Note: the PDK is modified. The flow below ran on ASAP7 with modified .lib files, in which the cells' delays, pin capacitances and power were randomly rescaled. The results are therefore not those of the original ASAP7. The other PDK files (.lef, .gds, wire RC) are unchanged.

<file path="src/rtl/fifo_rd_streamer.sv">
`default_nettype none
// ============================================================================
// Module      : fifo_rd_streamer
// Description : Read-side engine for an 8-bit synchronous FIFO. Issues read
//               strobes, captures the returned bytes into a 2-entry holding
//               buffer and presents them on a valid/ready stream framed with
//               m_last every PKT_LEN bytes. Supports orderly stop and a
//               discarding flush.
// Revision    : 1.0 - initial release
// ============================================================================
module fifo_rd_streamer #(
  parameter int DW      = 8,
  parameter int PKT_LEN = 16
) (
  input  logic          clk,
  input  logic          rst,
  input  logic          enable,
  input  logic          flush,
  output logic          fifo_rd,
  input  logic [DW-1:0] fifo_dout,
  input  logic          fifo_empty,
  output logic [DW-1:0] m_data,
  output logic          m_valid,
  input  logic          m_ready,
  output logic          m_last,
  output logic          busy
);

  typedef enum logic [1:0] {
    IDLE  = 2'd0,
    RUN   = 2'd1,
    STOP  = 2'd2,
    FLUSH = 2'd3
  } state_t;

  localparam logic [7:0] LAST_CNT = 8'(PKT_LEN - 1);

  state_t        state;
  logic [DW-1:0] buf_data [2];
  logic [1:0]    occ;
  logic          rd_ptr;
  logic          wr_ptr;
  logic          inflight;
  logic [7:0]    byte_cnt;

  logic          pop;
  logic          push;
  logic          flush_entry;
  logic [2:0]    level;

  // Head of the holding buffer drives the stream; data and last are forced
  // low whenever nothing is presented so idle/reset outputs are clean.
  assign m_valid = (occ != 2'd0);
  assign pop     = m_valid & m_ready;
  assign m_data  = m_valid ? buf_data[rd_ptr] : '0;
  assign m_last  = m_valid & (byte_cnt == LAST_CNT);
  assign busy    = (state != IDLE) | m_valid;

  // Flush is honoured from any active state; IDLE has nothing to discard.
  assign flush_entry = flush & ((state == RUN) | (state == STOP));

  // A captured byte is kept only while streaming; in FLUSH, or on the edge
  // that enters FLUSH, it is dropped along with the buffer.
  assign push = inflight & (state != FLUSH) & ~flush_entry;

  // Committed slots after this edge's pop: buffered bytes plus the one in flight.
  assign level = {1'b0, occ} + {2'b00, inflight} - {2'b00, pop};

  // Read strobe: in RUN only when a slot is guaranteed for the returning byte.
  always_comb begin
    fifo_rd = 1'b0;
    case (state)
      RUN:     fifo_rd = ~fifo_empty & (level < 3'd2);
      FLUSH:   fifo_rd = ~fifo_empty;
      default: fifo_rd = 1'b0;
    endcase
  end

  // Control: state machine, buffer occupancy/pointers, in-flight flag and framing counter.
  always_ff @(posedge clk) begin
    if (rst) begin
      state    <= IDLE;
      occ      <= 2'd0;
      rd_ptr   <= 1'b0;
      wr_ptr   <= 1'b0;
      inflight <= 1'b0;
      byte_cnt <= 8'd0;
    end else begin
      // fifo_rd is never raised with the FIFO empty, so every strobe is a read.
      inflight <= fifo_rd;

      if (flush_entry) begin
        occ      <= 2'd0;
        rd_ptr   <= 1'b0;
        wr_ptr   <= 1'b0;
        byte_cnt <= 8'd0;
      end else begin
        if (push) begin
          wr_ptr <= ~wr_ptr;
        end
        if (pop) begin
          rd_ptr   <= ~rd_ptr;
          byte_cnt <= (byte_cnt == LAST_CNT) ? 8'd0 : byte_cnt + 8'd1;
        end
        occ <= occ + {1'b0, push} - {1'b0, pop};
      end

      case (state)
        IDLE: begin
          if (enable & ~flush) begin
            state <= RUN;
          end
        end
        RUN: begin
          if (flush) begin
            state <= FLUSH;
          end else if (~enable) begin
            state <= STOP;
          end
        end
        STOP: begin
          // Flush wins over enable; re-enable resumes directly without
          // passing through IDLE.
          if (flush) begin
            state <= FLUSH;
          end else if (enable) begin
            state <= RUN;
          end else if ((occ == 2'd0) & ~inflight) begin
            state <= IDLE;
          end
        end
        FLUSH: begin
          if (~flush & fifo_empty & ~inflight) begin
            state <= IDLE;
          end
        end
        default: state <= IDLE;
      endcase
    end
  end

  // Holding buffer storage; written with the byte returned by the FIFO.
  always_ff @(posedge clk) begin
    if (push) begin
      buf_data[wr_ptr] <= fifo_dout;
    end
  end

endmodule
`default_nettype wire
</file>
<file path="config.mk">
export PLATFORM = asap7
export DESIGN_NAME = fifo_rd_streamer
export DESIGN_NICKNAME = d
export VERILOG_FILES = /design/src/rtl/fifo_rd_streamer.sv
export SDC_FILE = /design/constraint.sdc
export NUM_CORES = 1
export LEC_CHECK = 0
export BC_NLDM_LIB_FILES = /design/modified/asap7sc7p5t_AO_RVT_FF_nldm_211120.lib /design/modified/asap7sc7p5t_INVBUF_RVT_FF_nldm_220122.lib /design/modified/asap7sc7p5t_OA_RVT_FF_nldm_211120.lib /design/modified/asap7sc7p5t_SIMPLE_RVT_FF_nldm_211120.lib /design/modified/asap7sc7p5t_SEQ_RVT_FF_nldm_220123.lib
export BUFFER_PORTS_ARGS = -buffer_cell BUFx2_ASAP7_75t_R
export CORE_MARGIN = 1.5
export CORE_UTILIZATION = 60
export CORNER = BC
export DETAILED_ROUTE_END_ITERATION = 12
export PLACE_DENSITY = 0.85
export SETUP_SLACK_MARGIN = 50.0
export SLEW_MARGIN = 0
export SYNTH_ARGS = -nofsm -noshare
export SYNTH_HDL_FRONTEND = slang
export SYNTH_SLANG_ARGS = --single-unit
</file>
<file path="constraint.sdc">
# times in ps, capacitances in fF
create_clock -name clk -period 220 [get_ports clk]
set_clock_uncertainty 5 [all_clocks]
set_input_delay 22 -clock clk [delete_from_list [all_inputs] [get_ports clk]]
set_output_delay 22 -clock clk [all_outputs]
set_load 5 [all_outputs]
</file>
<file path="asap7_excerpts/config.mk">
# Excerpt of asap7/config.mk
# A value set with ?= is a default, which the design's own settings replace.
export DONT_USE_CELLS          = *x1p*_ASAP7* *xp*_ASAP7*
export DONT_USE_CELLS          += SDF* ICG*
export IO_PLACER_H             ?= M4
export IO_PLACER_V             ?= M5
export PLACE_DENSITY ?= 0.60
export MIN_ROUTING_LAYER       ?= M2
export MIN_CLK_ROUTING_LAYER   ?= M4
export MAX_ROUTING_LAYER       ?= M7
</file>
<file path="asap7_excerpts/tech.lef">
# Excerpt of asap7/lef/asap7_tech_1x_201209.lef
LAYER M1
  TYPE ROUTING ;
  DIRECTION VERTICAL ;
  PITCH 0.036 ;
  WIDTH 0.018 ;
END M1
LAYER M2
  TYPE ROUTING ;
  DIRECTION HORIZONTAL ;
  WIDTH 0.018 ;
  PITCH 0.045 0.036 ;
END M2
LAYER M3
  TYPE ROUTING ;
  DIRECTION VERTICAL ;
  PITCH 0.036 ;
  WIDTH 0.018 ;
END M3
LAYER M4
  TYPE ROUTING ;
  DIRECTION HORIZONTAL ;
  PITCH 0.048 ;
  WIDTH 0.024 ;
END M4
LAYER M5
  TYPE ROUTING ;
  DIRECTION VERTICAL ;
  PITCH 0.048 ;
  WIDTH 0.024 ;
END M5
LAYER M6
  TYPE ROUTING ;
  DIRECTION HORIZONTAL ;
  PITCH 0.064 ;
  WIDTH 0.032 ;
END M6
LAYER M7
  TYPE ROUTING ;
  DIRECTION VERTICAL ;
  PITCH 0.064 ;
  WIDTH 0.032 ;
  TYPE ROUTING ;
  DIRECTION VERTICAL ;
END M7
# Excerpt of asap7/lef/asap7sc7p5t_28_R_1x_220121a.lef
SITE asap7sc7p5t
  CLASS CORE ;
  SIZE 0.054 BY 0.270 ;
END asap7sc7p5t
</file>
<file path="asap7_excerpts/setRC.tcl">
# Excerpt of asap7/setRC.tcl
# Resistance in kohm and capacitance in fF, per um of wire. Final timing uses extracted values instead.
set_layer_rc -layer M2 -resistance 4.62311E-02 -capacitance 1.84542E-01
set_layer_rc -layer M3 -resistance 3.63251E-02 -capacitance 1.53955E-01
set_layer_rc -layer M4 -resistance 2.03083E-02 -capacitance 1.89434E-01
set_layer_rc -layer M5 -resistance 1.93005E-02 -capacitance 1.71593E-01
set_layer_rc -layer M6 -resistance 1.18619E-02 -capacitance 1.76146E-01
set_layer_rc -layer M7 -resistance 1.25311E-02 -capacitance 1.47030E-01
set_wire_rc -signal -resistance 3.23151E-02 -capacitance 1.73323E-01
set_wire_rc -clock -resistance 5.13971E-02 -capacitance 1.44549E-01
</file>
<file path="asap7_excerpts/modified/cells.lib">
/* modified .lib (not the original values) */
/* Excerpt of the modified library that the flow read. It holds, for a selection of cell families,
   the type with the most instances after synthesis of run 1. It also covers part of the worst setup
   path after synthesis of run 1. Delay tables are given for some arcs of that path, cut to the rows
   and columns near its slews and loads. Of an arc's conditions, only those that set its delay on
   the path are kept. The other tables are samples, cut to their first index points. Units and
   nominal conditions, the same in each file, are given once. Other cells, attributes and tables are
   omitted. */
/* /design/modified/asap7sc7p5t_AO_RVT_FF_nldm_211120.lib (modified) */
library (asap7sc7p5t_AO_RVT_FF_nldm_211120) {
  delay_model : table_lookup;
  capacitive_load_unit (1,ff);
  leakage_power_unit : "1pW";
  time_unit : "1ps";
  voltage_unit : "1V";
  nom_voltage : 0.77;
  lu_table_template (delay_template_7x7_x1) {
    variable_1 : input_net_transition;
    variable_2 : total_output_net_capacitance;
  }
  power_lut_template (power_template_7x7_x1) {
    variable_1 : input_transition_time;
    variable_2 : total_output_net_capacitance;
  }
  cell (AO21x1_ASAP7_75t_R) {
    area : 0.08748;
    leakage_power () {
      value : 88.5763;
    }
    pin (Y) {
      direction : output;
      function : "(A1 * A2) + (B)";
      timing () {
        related_pin : "A1";
        timing_sense : positive_unate;
        timing_type : combinational;
        cell_rise (delay_template_7x7_x1) {
          index_1 ("5, 10, 20");
          index_2 ("0.72, 1.44, 2.88");
          values ( \
            "7.50636, 8.89112, 11.3714", \
            "8.04084, 9.42786, 11.9049", \
            "8.92576, 10.3382, 12.8415" \
          );
        }
      }
      internal_power () {
        related_pin : "B";
        when : "(!A1 * !A2)";
        rise_power (power_template_7x7_x1) {
          index_1 ("5, 10");
          index_2 ("0.72, 1.44");
          values ( \
            "0.117089, 0.122598", \
            "0.111467, 0.116" \
          );
        }
      }
    }
    pin (A1) {
      direction : input;
      capacitance : 0.669609;
      rise_capacitance : 0.669609;
      fall_capacitance : 0.660525;
    }
    pin (A2) {
      direction : input;
      capacitance : 0.684907;
      rise_capacitance : 0.684907;
      fall_capacitance : 0.684721;
    }
    pin (B) {
      direction : input;
      capacitance : 0.68522;
      rise_capacitance : 0.676963;
      fall_capacitance : 0.68522;
    }
  }
}
/* /design/modified/asap7sc7p5t_INVBUF_RVT_FF_nldm_220122.lib (modified) */
library (asap7sc7p5t_INVBUF_RVT_FF_nldm_211120) {
  lu_table_template (delay_template_7x7_x1) {
    variable_1 : input_net_transition;
    variable_2 : total_output_net_capacitance;
  }
  cell (BUFx2_ASAP7_75t_R) {
    area : 0.0729;
    leakage_power () {
      value : 151.343;
    }
    pin (Y) {
      direction : output;
      function : "A";
      timing () {
        related_pin : "A";
        timing_sense : positive_unate;
        timing_type : combinational;
        cell_fall (delay_template_7x7_x1) {
          index_1 ("5, 10");
          index_2 ("5.76, 11.52");
          values ( \
            "12.041, 16.3451", \
            "13.0394, 17.3421" \
          );
        }
      }
    }
    pin (A) {
      direction : input;
      capacitance : 0.473174;
      rise_capacitance : 0.473174;
      fall_capacitance : 0.472899;
    }
  }
  cell (INVx1_ASAP7_75t_R) {
    area : 0.04374;
    leakage_power () {
      value : 56.0999;
    }
    pin (Y) {
      direction : output;
      function : "!A";
      timing () {
        related_pin : "A";
        timing_sense : negative_unate;
        timing_type : combinational;
        cell_fall (delay_template_7x7_x1) {
          index_1 ("10, 20, 40");
          index_2 ("0.72, 1.44, 2.88");
          values ( \
            "6.38326, 8.57165, 12.2793", \
            "8.03671, 10.973, 15.5076", \
            "10.0991, 14.058, 20.1898" \
          );
        }
      }
    }
    pin (A) {
      direction : input;
      capacitance : 0.615344;
      rise_capacitance : 0.61531;
      fall_capacitance : 0.615344;
    }
  }
}
/* /design/modified/asap7sc7p5t_OA_RVT_FF_nldm_211120.lib (modified) */
library (asap7sc7p5t_OA_RVT_FF_nldm_211120) {
  lu_table_template (delay_template_7x7_x1) {
    variable_1 : input_net_transition;
    variable_2 : total_output_net_capacitance;
  }
  cell (OA211x2_ASAP7_75t_R) {
    area : 0.11664;
    leakage_power () {
      value : 170.299;
    }
    pin (Y) {
      direction : output;
      function : "(A1 * B * C) + (A2 * B * C)";
      timing () {
        related_pin : "B";
        timing_sense : positive_unate;
        timing_type : combinational;
        when : "(A1 * A2 * C)";
        cell_fall (delay_template_7x7_x1) {
          index_1 ("10, 20");
          index_2 ("2.88, 5.76, 11.52");
          values ( \
            "25.5256, 29.4216, 35.9374", \
            "28.1876, 32.0852, 38.6464" \
          );
        }
      }
    }
    pin (A1) {
      direction : input;
      capacitance : 0.492461;
      rise_capacitance : 0.488341;
      fall_capacitance : 0.492461;
    }
    pin (A2) {
      direction : input;
      capacitance : 0.519081;
      rise_capacitance : 0.518761;
      fall_capacitance : 0.519081;
    }
    pin (B) {
      direction : input;
      capacitance : 0.397685;
      rise_capacitance : 0.397685;
      fall_capacitance : 0.391565;
    }
    pin (C) {
      direction : input;
      capacitance : 0.407008;
      rise_capacitance : 0.407008;
      fall_capacitance : 0.399619;
    }
  }
}
/* /design/modified/asap7sc7p5t_SIMPLE_RVT_FF_nldm_211120.lib (modified) */
library (asap7sc7p5t_SIMPLE_RVT_FF_nldm_250407) {
  lu_table_template (delay_template_7x7) {
    variable_1 : input_net_transition;
    variable_2 : total_output_net_capacitance;
  }
  power_lut_template (power_template_7x7) {
    variable_1 : input_transition_time;
    variable_2 : total_output_net_capacitance;
  }
  cell (AND2x2_ASAP7_75t_R) {
    area : 0.08748;
    pin (Y) {
      direction : output;
      function : "(A * B)";
      timing () {
        related_pin : "A";
        timing_sense : positive_unate;
        timing_type : combinational;
        cell_rise (delay_template_7x7) {
          index_1 ("20, 40");
          index_2 ("1.44, 2.88, 5.76");
          values ( \
            "11.4738, 13.1378, 16.0003", \
            "13.1315, 14.8283, 17.7417" \
          );
        }
      }
    }
    pin (A) {
      direction : input;
      capacitance : 0.503319;
      rise_capacitance : 0.503319;
      fall_capacitance : 0.49327;
    }
    pin (B) {
      direction : input;
      capacitance : 0.51354;
      rise_capacitance : 0.512764;
      fall_capacitance : 0.51354;
    }
  }
  cell (AND3x1_ASAP7_75t_R) {
    area : 0.08748;
    cell_leakage_power : 98.0131;
    leakage_power () {
      value : 98.0131;
    }
    pin (Y) {
      direction : output;
      function : "(A * B * C)";
      internal_power () {
        related_pin : "C";
        rise_power (power_template_7x7) {
          index_1 ("5, 10, 20");
          index_2 ("0.72, 1.44");
          values ( \
            "0.235381, 0.241773", \
            "0.228441, 0.234764", \
            "0.222001, 0.226138" \
          );
        }
      }
    }
    pin (A) {
      direction : input;
      capacitance : 0.581457;
      rise_capacitance : 0.580656;
      fall_capacitance : 0.581457;
    }
    pin (B) {
      direction : input;
      capacitance : 0.545078;
      rise_capacitance : 0.545078;
      fall_capacitance : 0.535136;
    }
    pin (C) {
      direction : input;
      capacitance : 0.574421;
      rise_capacitance : 0.574421;
      fall_capacitance : 0.563795;
    }
  }
  cell (MAJx2_ASAP7_75t_R) {
    area : 0.13122;
    cell_leakage_power : 174.746;
    leakage_power () {
      value : 174.746;
    }
    pin (Y) {
      direction : output;
      function : "(A * B) + (A * C) + (B * C)";
      timing () {
        related_pin : "A";
        timing_sense : positive_unate;
        timing_type : combinational;
        cell_rise (delay_template_7x7) {
          index_1 ("5, 10");
          index_2 ("1.44, 2.88, 5.76");
          values ( \
            "9.71256, 11.2152, 13.7858", \
            "10.5567, 12.057, 14.6214" \
          );
        }
      }
    }
    pin (A) {
      direction : input;
      capacitance : 0.765703;
      rise_capacitance : 0.765703;
      fall_capacitance : 0.765348;
    }
    pin (B) {
      direction : input;
      capacitance : 1.45081;
      rise_capacitance : 1.43799;
      fall_capacitance : 1.45081;
    }
    pin (C) {
      direction : input;
      capacitance : 1.24939;
      rise_capacitance : 1.24643;
      fall_capacitance : 1.24939;
    }
  }
  cell (NAND2x1_ASAP7_75t_R) {
    area : 0.08748;
    cell_leakage_power : 115.376;
    leakage_power () {
      value : 115.376;
    }
    pin (Y) {
      direction : output;
      function : "(!A) + (!B)";
      timing () {
        related_pin : "A";
        timing_sense : negative_unate;
        timing_type : combinational;
        cell_rise (delay_template_7x7) {
          index_1 ("5, 10, 20");
          index_2 ("0.72, 1.44");
          values ( \
            "4.42032, 5.5616", \
            "5.35457, 6.50267", \
            "7.00775, 8.37381" \
          );
        }
      }
    }
    pin (A) {
      direction : input;
      capacitance : 0.863184;
      rise_capacitance : 0.863184;
      fall_capacitance : 0.836248;
    }
    pin (B) {
      direction : input;
      capacitance : 0.86444;
      rise_capacitance : 0.863152;
      fall_capacitance : 0.86444;
    }
  }
  cell (NOR2x1_ASAP7_75t_R) {
    area : 0.08748;
    cell_leakage_power : 54.13;
    leakage_power () {
      value : 54.13;
    }
    pin (Y) {
      direction : output;
      function : "(!A * !B)";
      timing () {
        related_pin : "A";
        timing_sense : negative_unate;
        timing_type : combinational;
        cell_rise (delay_template_7x7) {
          index_1 ("5, 10");
          index_2 ("0.72, 1.44");
          values ( \
            "5.97205, 7.63477", \
            "7.04476, 8.76055" \
          );
        }
      }
    }
    pin (A) {
      direction : input;
      capacitance : 0.958707;
      rise_capacitance : 0.92642;
      fall_capacitance : 0.958707;
    }
    pin (B) {
      direction : input;
      capacitance : 0.971687;
      rise_capacitance : 0.971687;
      fall_capacitance : 0.969962;
    }
  }
  cell (OR3x1_ASAP7_75t_R) {
    area : 0.08748;
    cell_leakage_power : 160.175;
    leakage_power () {
      value : 160.175;
    }
    pin (Y) {
      direction : output;
      function : "(A) + (B) + (C)";
      timing () {
        related_pin : "A";
        timing_sense : positive_unate;
        timing_type : combinational;
        cell_rise (delay_template_7x7) {
          index_1 ("5, 10");
          index_2 ("0.72, 1.44, 2.88");
          values ( \
            "6.09117, 7.36032, 9.73914", \
            "6.94924, 8.21999, 10.6034" \
          );
        }
      }
    }
    pin (A) {
      direction : input;
      capacitance : 0.653695;
      rise_capacitance : 0.653695;
      fall_capacitance : 0.652467;
    }
    pin (B) {
      direction : input;
      capacitance : 0.613187;
      rise_capacitance : 0.60146;
      fall_capacitance : 0.613187;
    }
    pin (C) {
      direction : input;
      capacitance : 0.646268;
      rise_capacitance : 0.633163;
      fall_capacitance : 0.646268;
    }
  }
  cell (XNOR2x2_ASAP7_75t_R) {
    area : 0.16038;
    cell_leakage_power : 174.432;
    leakage_power () {
      value : 174.432;
    }
    pin (Y) {
      direction : output;
      function : "(A * B) + (!A * !B)";
      timing () {
        related_pin : "A";
        timing_sense : non_unate;
        timing_type : combinational;
        cell_rise (delay_template_7x7) {
          index_1 ("5, 10");
          index_2 ("1.44, 2.88, 5.76");
          values ( \
            "18.2471, 20.2424, 23.8247", \
            "19.2638, 21.2639, 24.8426" \
          );
        }
      }
    }
    pin (A) {
      direction : input;
      capacitance : 1.01731;
      rise_capacitance : 1.01128;
      fall_capacitance : 1.01731;
    }
    pin (B) {
      direction : input;
      capacitance : 0.95348;
      rise_capacitance : 0.95348;
      fall_capacitance : 0.863124;
    }
  }
}
/* /design/modified/asap7sc7p5t_SEQ_RVT_FF_nldm_220123.lib (modified) */
library (asap7sc7p5t_SEQ_RVT_FF_nldm_220123) {
  lu_table_template (delay_template_7x7) {
    variable_1 : input_net_transition;
    variable_2 : total_output_net_capacitance;
  }
  power_lut_template (passive_power_template_7x1) {
    variable_1 : input_transition_time;
  }
  cell (DFFHQNx1_ASAP7_75t_R) {
    area : 0.2916;
    leakage_power () {
      value : 259.201;
    }
    pin (QN) {
      direction : output;
      function : "IQN";
      timing () {
        related_pin : "CLK";
        timing_sense : non_unate;
        timing_type : rising_edge;
        cell_rise (delay_template_7x7) {
          index_1 ("5, 10");
          index_2 ("2.88, 5.76");
          values ( \
            "33.1757, 40.2866", \
            "34.3763, 41.5033" \
          );
        }
      }
    }
    pin (CLK) {
      direction : input;
      capacitance : 0.54289;
      rise_capacitance : 0.538147;
      fall_capacitance : 0.54289;
      internal_power () {
        when : "(!D * !QN)";
        fall_power (passive_power_template_7x1) {
          index_1 ("5, 10");
          values ( \
            "0.437963, 0.434428" \
          );
        }
      }
    }
    pin (D) {
      direction : input;
      capacitance : 0.646204;
      rise_capacitance : 0.646204;
      fall_capacitance : 0.644026;
    }
    ff (IQN,IQNN) {
      clocked_on : "CLK";
      next_state : "!D";
    }
  }
}
</file>
The following results are with the modified .lib, not the original.
# Word-level counts from Yosys, hierarchy flattened
# Memories as Yosys holds them, arrays and structs flattened. A register that Yosys moved wholly into a read port is not among the register bits.
# Cells that the tools add are included.
dict set report word_totals {
  romBits 0
  input_bits 14
  n_memories 1
  latch_bits 0
  mem_bits_rw 16
  reg_bits 15
}
# memory words width read_ports rd_ports_with_merged_regs write_ports line
set memory_table {}
lappend memory_table {buf_data 2 8 1 1 1 39} ;# logic [DW-1:0] buf_data [2];
dict set report classes {
  addsub 5
  n_bitwise 18
  n_lt_le_gt_ge 1
  n_div 0
  reduce_logical 6
  eq_ne 9
  n_mux 15
  n_mul 0
  shift 0
}
# cell count
set ops {}
lappend ops {{8-bit 2-to-1 mux} 2}
lappend ops {{2-bit 2-to-1 mux} 7}
lappend ops {{1-bit bitwise AND} 10}
lappend ops {{8-bit by 1-bit adder with 8-bit output, second input constant} 1}
lappend ops {{8-bit by 4-bit == test with 1-bit output, second input constant} 1}
lappend ops {{2-bit one-hot mux with 4 select lines} 1}
lappend ops {{2-bit inequality test, second input constant} 3}
lappend ops {{1-bit NOT} 6}
lappend ops {{2-bit == test, second input constant} 2}
lappend ops {{2-bit logical NOT} 2}
lappend ops {{1-bit 2-to-1 mux} 4}
lappend ops {{4-bit by 3-bit inequality test with 1-bit output, second input constant} 1}
lappend ops {{4-bit AND reduction} 1}
lappend ops {{2-bit nonzero test} 2}
lappend ops {{2-bit by 1-bit adder with 3-bit output} 1}
lappend ops {{3-bit by 2-bit less-than comparator with 1-bit output, second input constant} 1}
lappend ops {{3-bit inequality test, second input constant} 1}
lappend ops {{3-bit by 1-bit subtractor with 3-bit output} 1}
lappend ops {{2-bit by 1-bit adder with 2-bit output} 1}
lappend ops {{2-bit by 1-bit == test with 1-bit output, second input constant} 1}
lappend ops {{1-bit OR} 2}
lappend ops {{1-bit one-hot mux with 2 select lines} 1}
lappend ops {{2-bit OR reduction} 1}
lappend ops {{2-bit by 1-bit subtractor with 2-bit output} 1}

# Logic depth before layout (Yosys ltp)
# Gate-level depths: netlist of run 1.
dict set report depth {
  ltp_word 7
  mapped_depth 6
}

# Worst setup path after synthesis of run 1
# No wires, ideal clock.
dict set report synth_timing {
  kind {reg-to-output}
  from {register occ[0]}
  to {output m_data[0]}
  n_path_buf 1
  setup_slack_ps 91.1
  arrival_time_ps 101.9
  path_stages_with_launch 5
  cell_sequence {DFFHQNx1 > AND2x2 > INVx1 > BUFx2 > OA211x2}
}
dict set report synth_via {
  elab_chain_len 2
}
# element line
set synth_rtl {}
lappend synth_rtl {{from (decl)} 40} ;# logic [1:0] occ;
lappend synth_rtl {{from (signal assigned)} 105} ;# occ <= occ + {1'b0, push} - {1'b0, pop};
lappend synth_rtl {{2-bit nonzero test} 53} ;# assign m_valid = (occ != 2'd0);
lappend synth_rtl {{named net m_valid} 23} ;# output logic m_valid,
lappend synth_rtl {{8-bit 2-to-1 mux} 55} ;# assign m_data = m_valid ? buf_data[rd_ptr] : '0;
lappend synth_rtl {{to (decl)} 22} ;# output logic [DW-1:0] m_data,
# The timed path passes the listed nets, and every way through them passes these cells.

# Worst setup path in the final report of run 1
dict set report layout_timing {
  from {register inflight}
  to {output fifo_rd}
}
dict set report layout_via {
  elab_chain_len 5
}
# element line
set layout_rtl {}
lappend layout_rtl {{from (decl)} 43} ;# logic inflight;
lappend layout_rtl {{from (signal assigned)} 90} ;# inflight <= fifo_rd;
lappend layout_rtl {{2-bit by 1-bit adder with 3-bit output} 67} ;# assign level = {1'b0, occ} + {2'b00, inflight} - {2'b00, pop};
lappend layout_rtl {{3-bit by 1-bit subtractor with 3-bit output} 67}
lappend layout_rtl {{3-bit by 2-bit less-than comparator with 1-bit output} 73} ;# RUN: fifo_rd = ~fifo_empty & (level < 3'd2);
lappend layout_rtl {{1-bit bitwise AND} 73}
lappend layout_rtl {{1-bit one-hot mux with 2 select lines} 72} ;# case (state)
lappend layout_rtl {{to (decl)} 19} ;# output logic fifo_rd,
# Every way passes these cells.

# The excerpt's cells in the synthesized netlist of run 1
# cell_type count total_area_um2
set synth_cells_by_type {}
lappend synth_cells_by_type {DFFHQNx1 32 9.331}
lappend synth_cells_by_type {INVx1 31 1.356}
lappend synth_cells_by_type {AND3x1 26 2.274}
lappend synth_cells_by_type {AO21x1 22 1.925}
lappend synth_cells_by_type {OA211x2 16 1.866}
lappend synth_cells_by_type {NAND2x1 16 1.400}
lappend synth_cells_by_type {BUFx2 10 0.729}
lappend synth_cells_by_type {AND2x2 9 0.787}
lappend synth_cells_by_type {OR3x1 5 0.437}
lappend synth_cells_by_type {XNOR2x2 3 0.481}
lappend synth_cells_by_type {MAJx2 2 0.262}
lappend synth_cells_by_type {NOR2x1 2 0.175}
lappend synth_cells_by_type {{types not in the excerpt (15)} 30 3.601}
lappend synth_cells_by_type {total 204 24.626}

# Worst setup path after synthesis of run 1, arc by arc
# No wires, ideal clock.
dict set report synth_path_start {
  kind {reg-to-output}
  launch_clk_at_ps 0.0
}
# cell_type pins edge_in_out input_transition_ps load_cap_fF arc_delay_ps out_arrival_ps
set synth_arcs {}
lappend synth_arcs {DFFHQNx1 CLK->QN rise->rise 0.0 4.27 35.4 35.4}
lappend synth_arcs {AND2x2 A->Y rise->rise 26.2 3.84 14.6 50.0}
lappend synth_arcs {INVx1 A->Y rise->fall 10.3 0.99 7.3 57.3}
lappend synth_arcs {BUFx2 A->Y fall->fall 8.4 8.67 14.9 72.2}
lappend synth_arcs {OA211x2 B->Y fall->fall 15.1 5.00 29.7 101.9}
dict set report synth_capture {
  arrival_time_ps 101.9
  required_time_ps 193.0
  setup_slack_ps 91.1
}

The following results are with the modified .lib, not the original.
==> flow_metrics.env, run 1 <==
export IMPL_dieArea_sq_um=88.5
export IMPL_cts_max_path_buffers=2
export IMPL_gp_congestion=0.496
export IMPL_rsz0062_at_grt="no"
export IMPL_yosysWarningCount=1
export IMPL_fp_coreArea_sq_um=39.6
export IMPL_slew_viol_final=0
export IMPL_clkTransAtPathRegs_ps=14
export IMPL_ant_nets=0
export IMPL_cp_max_fo=12
export IMPL_track_usage_pct=6.09
export IMPL_wl_um=430
export IMPL_start_kind="register"
export IMPL_numClockSinks=32
export IMPL_grt_pass1_wl_um=707
export IMPL_clockPowerShare_pct=34.3
export IMPL_power_frac_comb_pct=21.3
export IMPL_max_freq_mhz=6160
export IMPL_die_h_um=9.41
export IMPL_fin_cells=272
export IMPL_relSlewSlack_pct=79.1
export IMPL_synthSimpleGateAreaFrac_pct=23.7
export IMPL_fin_crit_ps=162
export IMPL_final_setup_viol_count=0
export IMPL_finalSetupTns_ps=0
export IMPL_p_leak_uw=0.0276
export IMPL_ys_ff_latch=32
export IMPL_cts_tree="done"
export IMPL_dp_cells=263
export IMPL_hold_path_class="in2reg"
export IMPL_h_tree_depth=2
export IMPL_ioPinCount=26
export IMPL_drc=0
export IMPL_synthAdderAreaFrac_pct=1.07
export IMPL_netlist_instances=204
export IMPL_grt_overflow_total=0
export IMPL_syn_nets=218
export IMPL_cts_setup_buffers=0
export IMPL_drive_above_1_share_pct=34.1
export IMPL_vias=1797
export IMPL_grt_pass1_vias=1693
export IMPL_path_class="reg2out"
export IMPL_io_buffer_count=25
export IMPL_place_area_sq_um=26.8
export IMPL_p_sw_uw=135
export IMPL_crit_required_ps=193
export IMPL_crit_path_end_kind="primary output"
export IMPL_start_util_pct=62.2
export IMPL_dr_first_iter_drc_count=41
export IMPL_synth_area_sq_um=24.6
export IMPL_grt_max_degree=20
export IMPL_cellPowerDensity_nw_per_um2=14100
export IMPL_synth_comb_area_leader="simple AND/OR/NAND/NOR gates"
export IMPL_hpwlAfterDp_um=326
export IMPL_n_antenna_cell=0
export IMPL_clk_latency_ps=22
export IMPL_yosysSeqAreaShare_pct=37.9
export IMPL_design_area_sq_um=27.6
export IMPL_synth_compound_area_share_pct=23.0
export IMPL_fin_crit_sh_pct=73.8
export IMPL_switching_share_pct=34.7
export IMPL_chipWidth_um=9.41
export IMPL_pre_cts_ws_ps=71.7
export IMPL_finish_net_count=239
export IMPL_irDropWorstVdd_mv=4.74
export IMPL_hold_viol=0
export IMPL_finalWorstSetupSlack_ps=57.7
export IMPL_wire_per_inst_um=1.58
export IMPL_cts_buffers=5
export IMPL_cap_violations=0
export IMPL_synth_xor_area_share_pct=3.97
export IMPL_syn2layout_area_growth_pct=12.0
export IMPL_vias_per_cell=6.61
export IMPL_fp_row_count=23
export IMPL_ys_types=27
export IMPL_worst_slew_pin_slew_ps=66.8
export IMPL_fill_cells=223
export IMPL_p_int_uw=253
export IMPL_seqPwrFrac_pct=44.4
export IMPL_critPathArrivalTime_ps=135
export IMPL_status="completed"
export IMPL_cts_root_buf="BUFx2"
export IMPL_avgSynthCellArea_sq_um=0.121
export IMPL_dr_pass1_iters=3
[per-stage QoR]
step	hold slack, ps	utilization, %	power [uW]
global placement	22.4	67.7	256
floorplan	12.5	-	246
global route	4.02	69.7	400
detailed placement	22.4	67.7	258
CTS	4.37	69.7	388
finish	4.29	69.7	388
[state kept, by name (all words and copies together), names as in the netlist, named ones only]
name      count
occ           2
rd_ptr        1
wr_ptr        1
byte_cnt      8
state         2
inflight      1
buf_data     16
[synthesized netlist by cell type]
master / n / share of area [%]
XNOR2x1: 1 / 0.71
BUFx6f: 1 / 0.59
OR4x1: 2 / 0.83
AND2x2: 9 / 3.2
OA211x2: 16 / 7.6
AOI21x1: 3 / 1.4
DFFHQNx1: 32 / 38
OR3x1: 5 / 1.8
XNOR2x2: 3 / 2.0
AND3x1: 26 / 9.2
BUFx3: 1 / 0.36
INVx2: 1 / 0.24
OA21x2: 6 / 2.5
AOI221x1: 1 / 0.83
AOI211x1: 2 / 1.4
BUFx4f: 1 / 0.47
NOR2x1: 2 / 0.71
BUFx2: 10 / 3.0
AND4x1: 2 / 0.83
NAND2x1: 16 / 5.7
XOR2x2: 2 / 1.3
AO21x1: 22 / 7.8
INVx1: 31 / 5.5
INVx3: 1 / 0.30
OAI21x1: 3 / 1.4
MAJx2: 2 / 1.1
OR5x1: 3 / 1.4
[metal layers]
| metal | GRT usage, % | wire length (um) | up-vias |
|---|---|---|---|
| M1 | - | - | 728 |
| M7 | 0 | 0 | - |
| M3 | 12.6 | 212 | 97 |
| M4 | 2.31 | 39 | 21 |
| M5 | 2.59 | 20 | 0 |
| M6 | 0 | 0 | 0 |
| M2 | 12.1 | 159 | 951 |
[cell type report]
type / count / area, sq um / share of cell area, %
clock buffer: 8 / 0.685 / 2.48
inverter: 33 / 1.52 / 5.50
multi-input combinational: 126 / 12.7 / 46.1
sequential: 32 / 9.33 / 33.8
tap: 46 / 1.34 / 4.86
timing repair buffer: 27 / 1.98 / 7.19
[worst max-delay path, cell delays in order (launching register included)]
cell and delay [ps]:
DFFHQNx1 48, OA21x2 20, OA21x2 14, OA211x2 19
BUFx2 12
[layout by cell type (no fill, tap or decap)]
cell      count
AND2x2        9
AND3x1       26
AND4x1        2
AO21x1       22
AOI211x1      2
AOI21x1       3
AOI221x1      1
BUFx2        31
BUFx3         3
BUFx6f        1
DFFHQNx1     32
INVx1        29
INVx2         3
INVx3         1
MAJx2         2
NAND2x1      16
NOR2x1        2
OA211x2      16
OA21x2        6
OAI21x1       3
OR3x1         5
OR4x1         2
OR5x1         3
XNOR2x1       1
XNOR2x2       3
XOR2x2        2
[path summary, 6_finish.rpt]
| kind | start | end | slack [ps] | cells after the start |
|---|---|---|---|---|
| hold reg to reg | byte_cnt[3]$_SDFFE_PP0P_ | byte_cnt[3]$_SDFFE_PP0P_ | 29 | 2 |
| setup / recovery | inflight$_SDFF_PP0_ | fifo_rd | 58 | 4 |
| setup reg to reg | state[0]$_SDFFE_PP0P_ | occ[1]$_SDFF_PP0_ | 70 | 4 |
| hold / removal | rst | state[0]$_SDFFE_PP0P_ | 4 | 3 |
[what timing repair did]
action	CTS	global route
hold buffers	1	0
resized for setup	1	1
endpoints found under the setup margin	1	8
endpoints found under the hold margin	2	0
[logic make-up (layout without fill, tap and decap cells)]
kind of cell / Yosys count / count (layout)
AO/OA/AOI/OAI: 53 / 53
XOR/XNOR: 6 / 6
adder cells (fa/ha/maj): 2 / 2
buffers and inverters: 46 / 68
flip-flops: 32 / 32
AND/OR/NAND/NOR: 65 / 65
[power groups by stage]
stage | Sequential, uW | Combinational, uW | Clock, uW
after CTS | 172 | 82.3 | 134
after global placement | 176 | 79.7 | 0
after global routing | 173 | 86.5 | 140
after detailed placement | 176 | 81.2 | 0
after floorplan | 172 | 73.3 | 0
final | 172 | 82.5 | 133
Power figures use the tool's default switching activity.
==> run 2, diff against run 1 <==
- CORE_UTILIZATION: 60 -> 57
- PLACE_DENSITY: 0.85 -> 0.81
- clock period: 220 -> 160 ps (I/O delays scaled with it)
The following results are with the modified .lib, not the original.
==> flow_metrics.env, run 2 (same netlist as run 1, synthesis figures left out) <==
export IMPL_rsz0062_at_grt="yes"
export IMPL_clk_latency_ps=23
export IMPL_top_register="buf_data"
export IMPL_worst_slew_pin_slew_ps=40.9
export IMPL_clkTransAtPathRegs_ps=15
export IMPL_worstHoldEndpoint="state[0]$_SDFFE_PP0P_"
export IMPL_fp_row_count=23
export IMPL_holdPathStages=4
export IMPL_largest_reg_flops=16
export IMPL_vias=1924
export IMPL_crit_path_end_kind="primary output"
export IMPL_drive_above_1_share_pct=45.1
export IMPL_grt_max_degree=20
export IMPL_r2r_slack_ps=29
export IMPL_multi_input_area_sq_um=13.1
export IMPL_finalSetupTns_ps=0
export IMPL_ioPinCount=26
export IMPL_path_class="reg2out"
export IMPL_crit_chain="OA21x2, OA21x2, OA211x2, BUFx6f"
export IMPL_die_h_um=9.57
export IMPL_chipWidth_um=9.57
export IMPL_layout_common_cells="DFFHQNx1 (29), BUFx2 (29), INVx1 (28)"
export IMPL_dr_pass1_iters=3
export IMPL_hpwlAfterDp_um=344
export IMPL_ff_latch_area_sq_um=9.37
export IMPL_relSlewSlack_pct=87.2
export IMPL_vias_per_cell=6.35
export IMPL_worstRegToRegCells=8
export IMPL_ant_nets=0
export IMPL_r2r_start="occ[1]$_SDFF_PP0_"
export IMPL_cts_tree="done"
export IMPL_crit_top_cell="OA21x2"
export IMPL_max_freq_mhz=7130
export IMPL_dieArea_sq_um=91.6
export IMPL_grt_overflow_total=0
export IMPL_slew_viol_final=0
export IMPL_dr_wl_m3_um=275
export IMPL_gp_congestion=0.511
export IMPL_hold_path_class="in2reg"
export IMPL_cts_root_buf="BUFx2"
export IMPL_max_stage_delay_ps=40
export IMPL_m2_length_um=185
export IMPL_grt_pass1_wl_um=851
export IMPL_fill_cells=186
export IMPL_reg2reg_to="rd_ptr$_SDFFE_PP0P_"
export IMPL_cp_slowest_cell="DFFHQNx2"
export IMPL_pre_cts_ws_ps=32.1
export IMPL_start_util_pct=60.7
export IMPL_hold_viol=0
export IMPL_n_antenna_cell=0
export IMPL_wire_per_inst_um=1.73
export IMPL_drc=0
export IMPL_final_setup_viol_count=0
export IMPL_route_m4_wl_um=47
export IMPL_critPathArrivalTime_ps=119
export IMPL_finish_net_count=270
export IMPL_h_tree_depth=2
export IMPL_start_kind="register"
export IMPL_fin_util_pct=79.6
export IMPL_grt_pass1_vias=1904
export IMPL_irDropWorstVdd_mv=7.56
export IMPL_cap_violations=0
export IMPL_cp_max_fo=6
export IMPL_numClockSinks=32
export IMPL_cts_buffers=5
export IMPL_crit_required_ps=139
export IMPL_cts_max_path_buffers=2
export IMPL_min_from="rst"
export IMPL_fin_hold_ws_ps=4.60
export IMPL_syn2layout_area_growth_pct=31.1
export IMPL_io_buffer_count=25
export IMPL_p_leak_uw=0.0390
export IMPL_track_usage_pct=7.30
export IMPL_fin_crit_ps=140
export IMPL_fin_crit_sh_pct=87.7
export IMPL_largestRegisters="buf_data x16, byte_cnt x8"
export IMPL_dr_first_iter_drc_count=21
export IMPL_cellPowerDensity_nw_per_um2=20000
export IMPL_wl_um=524
export IMPL_fp_coreArea_sq_um=40.6
export IMPL_status="completed"
export IMPL_finalWorstSetupSlack_ps=19.8
## run 2: cell types whose count changed in the layout (fill, tap and decap cells not counted), moves of 3 or more
| cell | delta |
|---|---|
| INVx4 | +3 |
| AND2x4 | +3 |
| DFFHQNx2 | +3 |
| AND2x2 | -3 |
| BUFx6f | +16 |
| BUFx3 | +11 |
| DFFHQNx1 | -3 |
| BUFx4f | +4 |
## run 2: where the power goes
group          total, uW  switching [uW]  leakage (uW)  internal (uW)
combinational        144            74.1        0.0282           69.8
sequential           234            19.1       0.00920            215
clock                268             110       0.00163            159
total                646             203        0.0390            443
## run 2: worst max-delay path by stage
| stage | slack (ps) | cells past startpoint | endpoint | from |
|---|---|---|---|---|
| after floorplan | 38 | 4 | byte_cnt[6]$_SDFFE_PP0P_ | byte_cnt[0]$_SDFFE_PP0P_ |
| after global placement | 34 | 4 | occ[1]$_SDFF_PP0_ | state[1]$_SDFFE_PP0P_ |
| after detailed placement | 32 | 4 | occ[1]$_SDFF_PP0_ | state[1]$_SDFFE_PP0P_ |
| after CTS | 21 | 4 | fifo_rd | occ[1]$_SDFF_PP0_ |
| after global routing | 17 | 4 | fifo_rd | occ[1]$_SDFF_PP0_ |
| final | 20 | 4 | fifo_rd | occ[1]$_SDFF_PP0_ |
## run 2: through the flow
step                      total power [uW]  cell area, sq um  std cells
after global placement                 355              27.3        266
after detailed placement               358              27.3        266
after floorplan                        340              25.0        204
final                                  646              32.3        303
after CTS                              640              31.3        297
after global routing                   665              32.3        303
## run 2: worst max-delay path: cells and delay by family, from the launching register on
kind / cells / cell delay (ps)
buffers and inverters: 1 / 9
DFF: 1 / 40
AOI/OAI and AO/OA: 3 / 47
## run 2: metal layers
layer	vias to the layer above	part of all wire [%]	global-route usage (%)
M2	992	35	14.3
M3	126	52	16.1
M4	15	9.0	2.65
M6	0	0	0
M1	791	-	-
M7	-	0	0
M5	0	3.1	2.13
## run 2: area by class of cell
| class | count | share of cell area, % |
|---|---|---|
| multi-input cells | 126 | 40.6 |
| flip-flops and latches | 32 | 29.0 |
| repair buffers | 57 | 17.4 |
| inverters | 33 | 5.10 |
| well taps | 46 | 4.16 |
| clock buffers | 8 | 3.39 |
| repair inverters | 1 | 0.271 |
## run 2: timing repair
action | 4_1_cts | 5_1_grt
endpoints found under the hold margin | 14 | 2
gates resized for setup | 38 | 17
hold buffers | 9 | 1
pin swaps | 8 | 5
cloned | 1 | 0
endpoints found under the setup margin | 30 | 35
setup buffers | 13 | 5
==> run 3, diff against run 2 <==
--- a/config.mk
+++ b/config.mk
@@ -6,6 +6,8 @@
 export NUM_CORES = 1
 export LEC_CHECK = 0
+export ABC_CLOCK_PERIOD_IN_PS = 160
 export BC_NLDM_LIB_FILES = /design/modified/asap7sc7p5t_AO_RVT_FF_nldm_211120.lib /design/modified/asap7sc7p5t_INVBUF_RVT_FF_nldm_220122.lib /design/modified/asap7sc7p5t_OA_RVT_FF_nldm_211120.lib /design/modified/asap7sc7p5t_SIMPLE_RVT_FF_nldm_211120.lib /design/modified/asap7sc7p5t_SEQ_RVT_FF_nldm_220123.lib
 export BUFFER_PORTS_ARGS = -buffer_cell BUFx2_ASAP7_75t_R
+export CAP_MARGIN = 30
 export CORE_MARGIN = 1.5
 export CORE_UTILIZATION = 57
--- a/constraint.sdc
+++ b/constraint.sdc
@@ -4,3 +4,3 @@
 set_input_delay 16 -clock clk [delete_from_list [all_inputs] [get_ports clk]]
 set_output_delay 16 -clock clk [all_outputs]
-set_load 5 [all_outputs]
+set_load 10 [all_outputs]
The following results are with the modified .lib, not the original.
==> flow_metrics.env, run 3 (same netlist as run 1, synthesis figures left out) <==
export IMPL_start_kind="register"
export IMPL_clkTransAtPathRegs_ps=16
export IMPL_critPathArrivalTime_ps=120
export IMPL_largestRegisters="buf_data x16, byte_cnt x8"
export IMPL_fin_util_pct=83.1
export IMPL_reg2reg_to="byte_cnt[6]$_SDFFE_PP0P_"
export IMPL_n_antenna_cell=0
export IMPL_fill_cells=163
export IMPL_fp_coreArea_sq_um=40.6
export IMPL_fin_crit_sh_pct=88.0
export IMPL_drive_above_1_share_pct=49.8
export IMPL_top_register="buf_data"
export IMPL_ant_nets=0
export IMPL_clk_latency_ps=23
export IMPL_worst_slew_pin_slew_ps=37.7
export IMPL_p_leak_uw=0.0438
export IMPL_gp_congestion=0.492
export IMPL_min_from="rst"
export IMPL_cellPowerDensity_nw_per_um2=17100
export IMPL_use_m2_pct=15.7
export IMPL_m3_usage_pct=15.7
export IMPL_cap_violations=0
export IMPL_chipWidth_um=9.57
export IMPL_crit_chain="BUFx3, AO21x1, OA21x2, OA211x2, BUFx6f"
export IMPL_fp_row_count=23
export IMPL_r2r_slack_ps=32
export IMPL_layout_common_cells="BUFx2 (28), INVx1 (27), DFFHQNx1 (27)"
export IMPL_hold_path_class="in2reg"
export IMPL_r2r_start="occ[1]$_SDFF_PP0_"
export IMPL_multi_input_area_sq_um=13.4
export IMPL_wl_um=571
export IMPL_crit_path_start="occ[1]$_SDFF_PP0_"
export IMPL_cts_buffers=5
export IMPL_slew_viol_final=0
export IMPL_track_usage_pct=7.40
export IMPL_worstHoldEndpoint="state[1]$_SDFFE_PP0P_"
export IMPL_fin_hold_ws_ps=0.838
export IMPL_crit_required_ps=139
export IMPL_vias=2058
export IMPL_cts_tree="done"
export IMPL_grt_max_degree=17
export IMPL_path_class="reg2out"
export IMPL_holdPathStages=3
export IMPL_irDropWorstVdd_mv=6.97
export IMPL_dieArea_sq_um=91.6
export IMPL_grt_overflow_total=0
export IMPL_max_freq_mhz=7100
export IMPL_grt_pass1_vias=1933
export IMPL_finish_net_count=284
export IMPL_ff_latch_area_sq_um=9.40
export IMPL_fin_crit_ps=141
export IMPL_final_setup_viol_count=0
export IMPL_worstRegToRegCells=6
export IMPL_hpwlAfterDp_um=333
export IMPL_largest_reg_flops=16
export IMPL_layout_commonest_cell="BUFx2"
export IMPL_cp_slowest_cell="DFFHQNx2"
export IMPL_crit_path_end_kind="primary output"
export IMPL_drc=0
export IMPL_cp_max_fo=4
export IMPL_finalSetupTns_ps=0
export IMPL_cts_root_buf="BUFx2"
export IMPL_max_stage_delay_ps=37
export IMPL_start_util_pct=60.7
export IMPL_rsz0062_at_grt="yes"
export IMPL_die_h_um=9.57
export IMPL_status="completed"
export IMPL_dr_pass1_iters=3
export IMPL_h_tree_depth=2
export IMPL_io_buffer_count=25
export IMPL_syn2layout_area_growth_pct=36.9
export IMPL_busiest_layer="M3"
export IMPL_hold_viol=0
export IMPL_grt_pass1_wl_um=869
export IMPL_wire_per_inst_um=1.80
export IMPL_numClockSinks=32
export IMPL_grt_use_m4_pct=2.42
export IMPL_dr_first_iter_drc_count=43
export IMPL_ioPinCount=26
export IMPL_cts_max_path_buffers=2
export IMPL_relSlewSlack_pct=88.2
export IMPL_vias_per_cell=6.49
## run 3: per-layer routing
metal	up-vias	wire length, um
M1	819	-
M3	137	302
M4	16	55
M5	0	12
M7	-	0
M2	1086	201
M6	0	0
## run 3: worst max path at each step
stage,end,slack (ps),cells past startpoint
CTS,fifo_rd,20,5
floorplan,byte_cnt[6]$_SDFFE_PP0P_,38,4
detailed placement,fifo_rd,34,4
global placement,fifo_rd,35,4
finish,fifo_rd,19,5
global route,fifo_rd,16,5
## run 3: cell type report
cell class / count / area share [%]
multi-input cells: 127 / 39.7
flip-flops and latches: 32 / 27.9
repair buffers: 71 / 21.6
inverters: 33 / 4.89
well taps: 46 / 3.98
clock buffers: 6 / 1.51
clock inverters: 2 / 0.433
## run 3: power breakdown
group          switching (uW)  total (uW)  leakage [uW]  internal, uW
combinational            84.4         163        0.0337          78.5
clock                     113         178      0.000774          65.4
sequential               19.2         234       0.00934           215
## run 3: through the flow
stage,worst slack (ps),cells,total power (uW),instance area (sq um)
floorplan,38.3,204,348,25.0
global placement,35.2,267,363,27.4
detailed placement,33.8,267,366,27.4
CTS,20.1,307,563,32.3
global route,16.1,317,592,33.7
finish,19.1,317,575,33.7
## run 3: repair_timing
action | CTS | global route
cloned | 1 | 0
resized for setup | 56 | 11
pin swaps | 7 | 17
endpoints found under the hold margin | 14 | 0
endpoints found under the setup margin | 40 | 42
setup buffers | 21 | 10
hold buffers | 10 | 0
## run 3: worst max-delay path: cells and delay by family (launching register included)
family	cells	cell delay [ps]
AOI/OAI and AO/OA	3	38
DFF	1	37
buffers and inverters	2	20
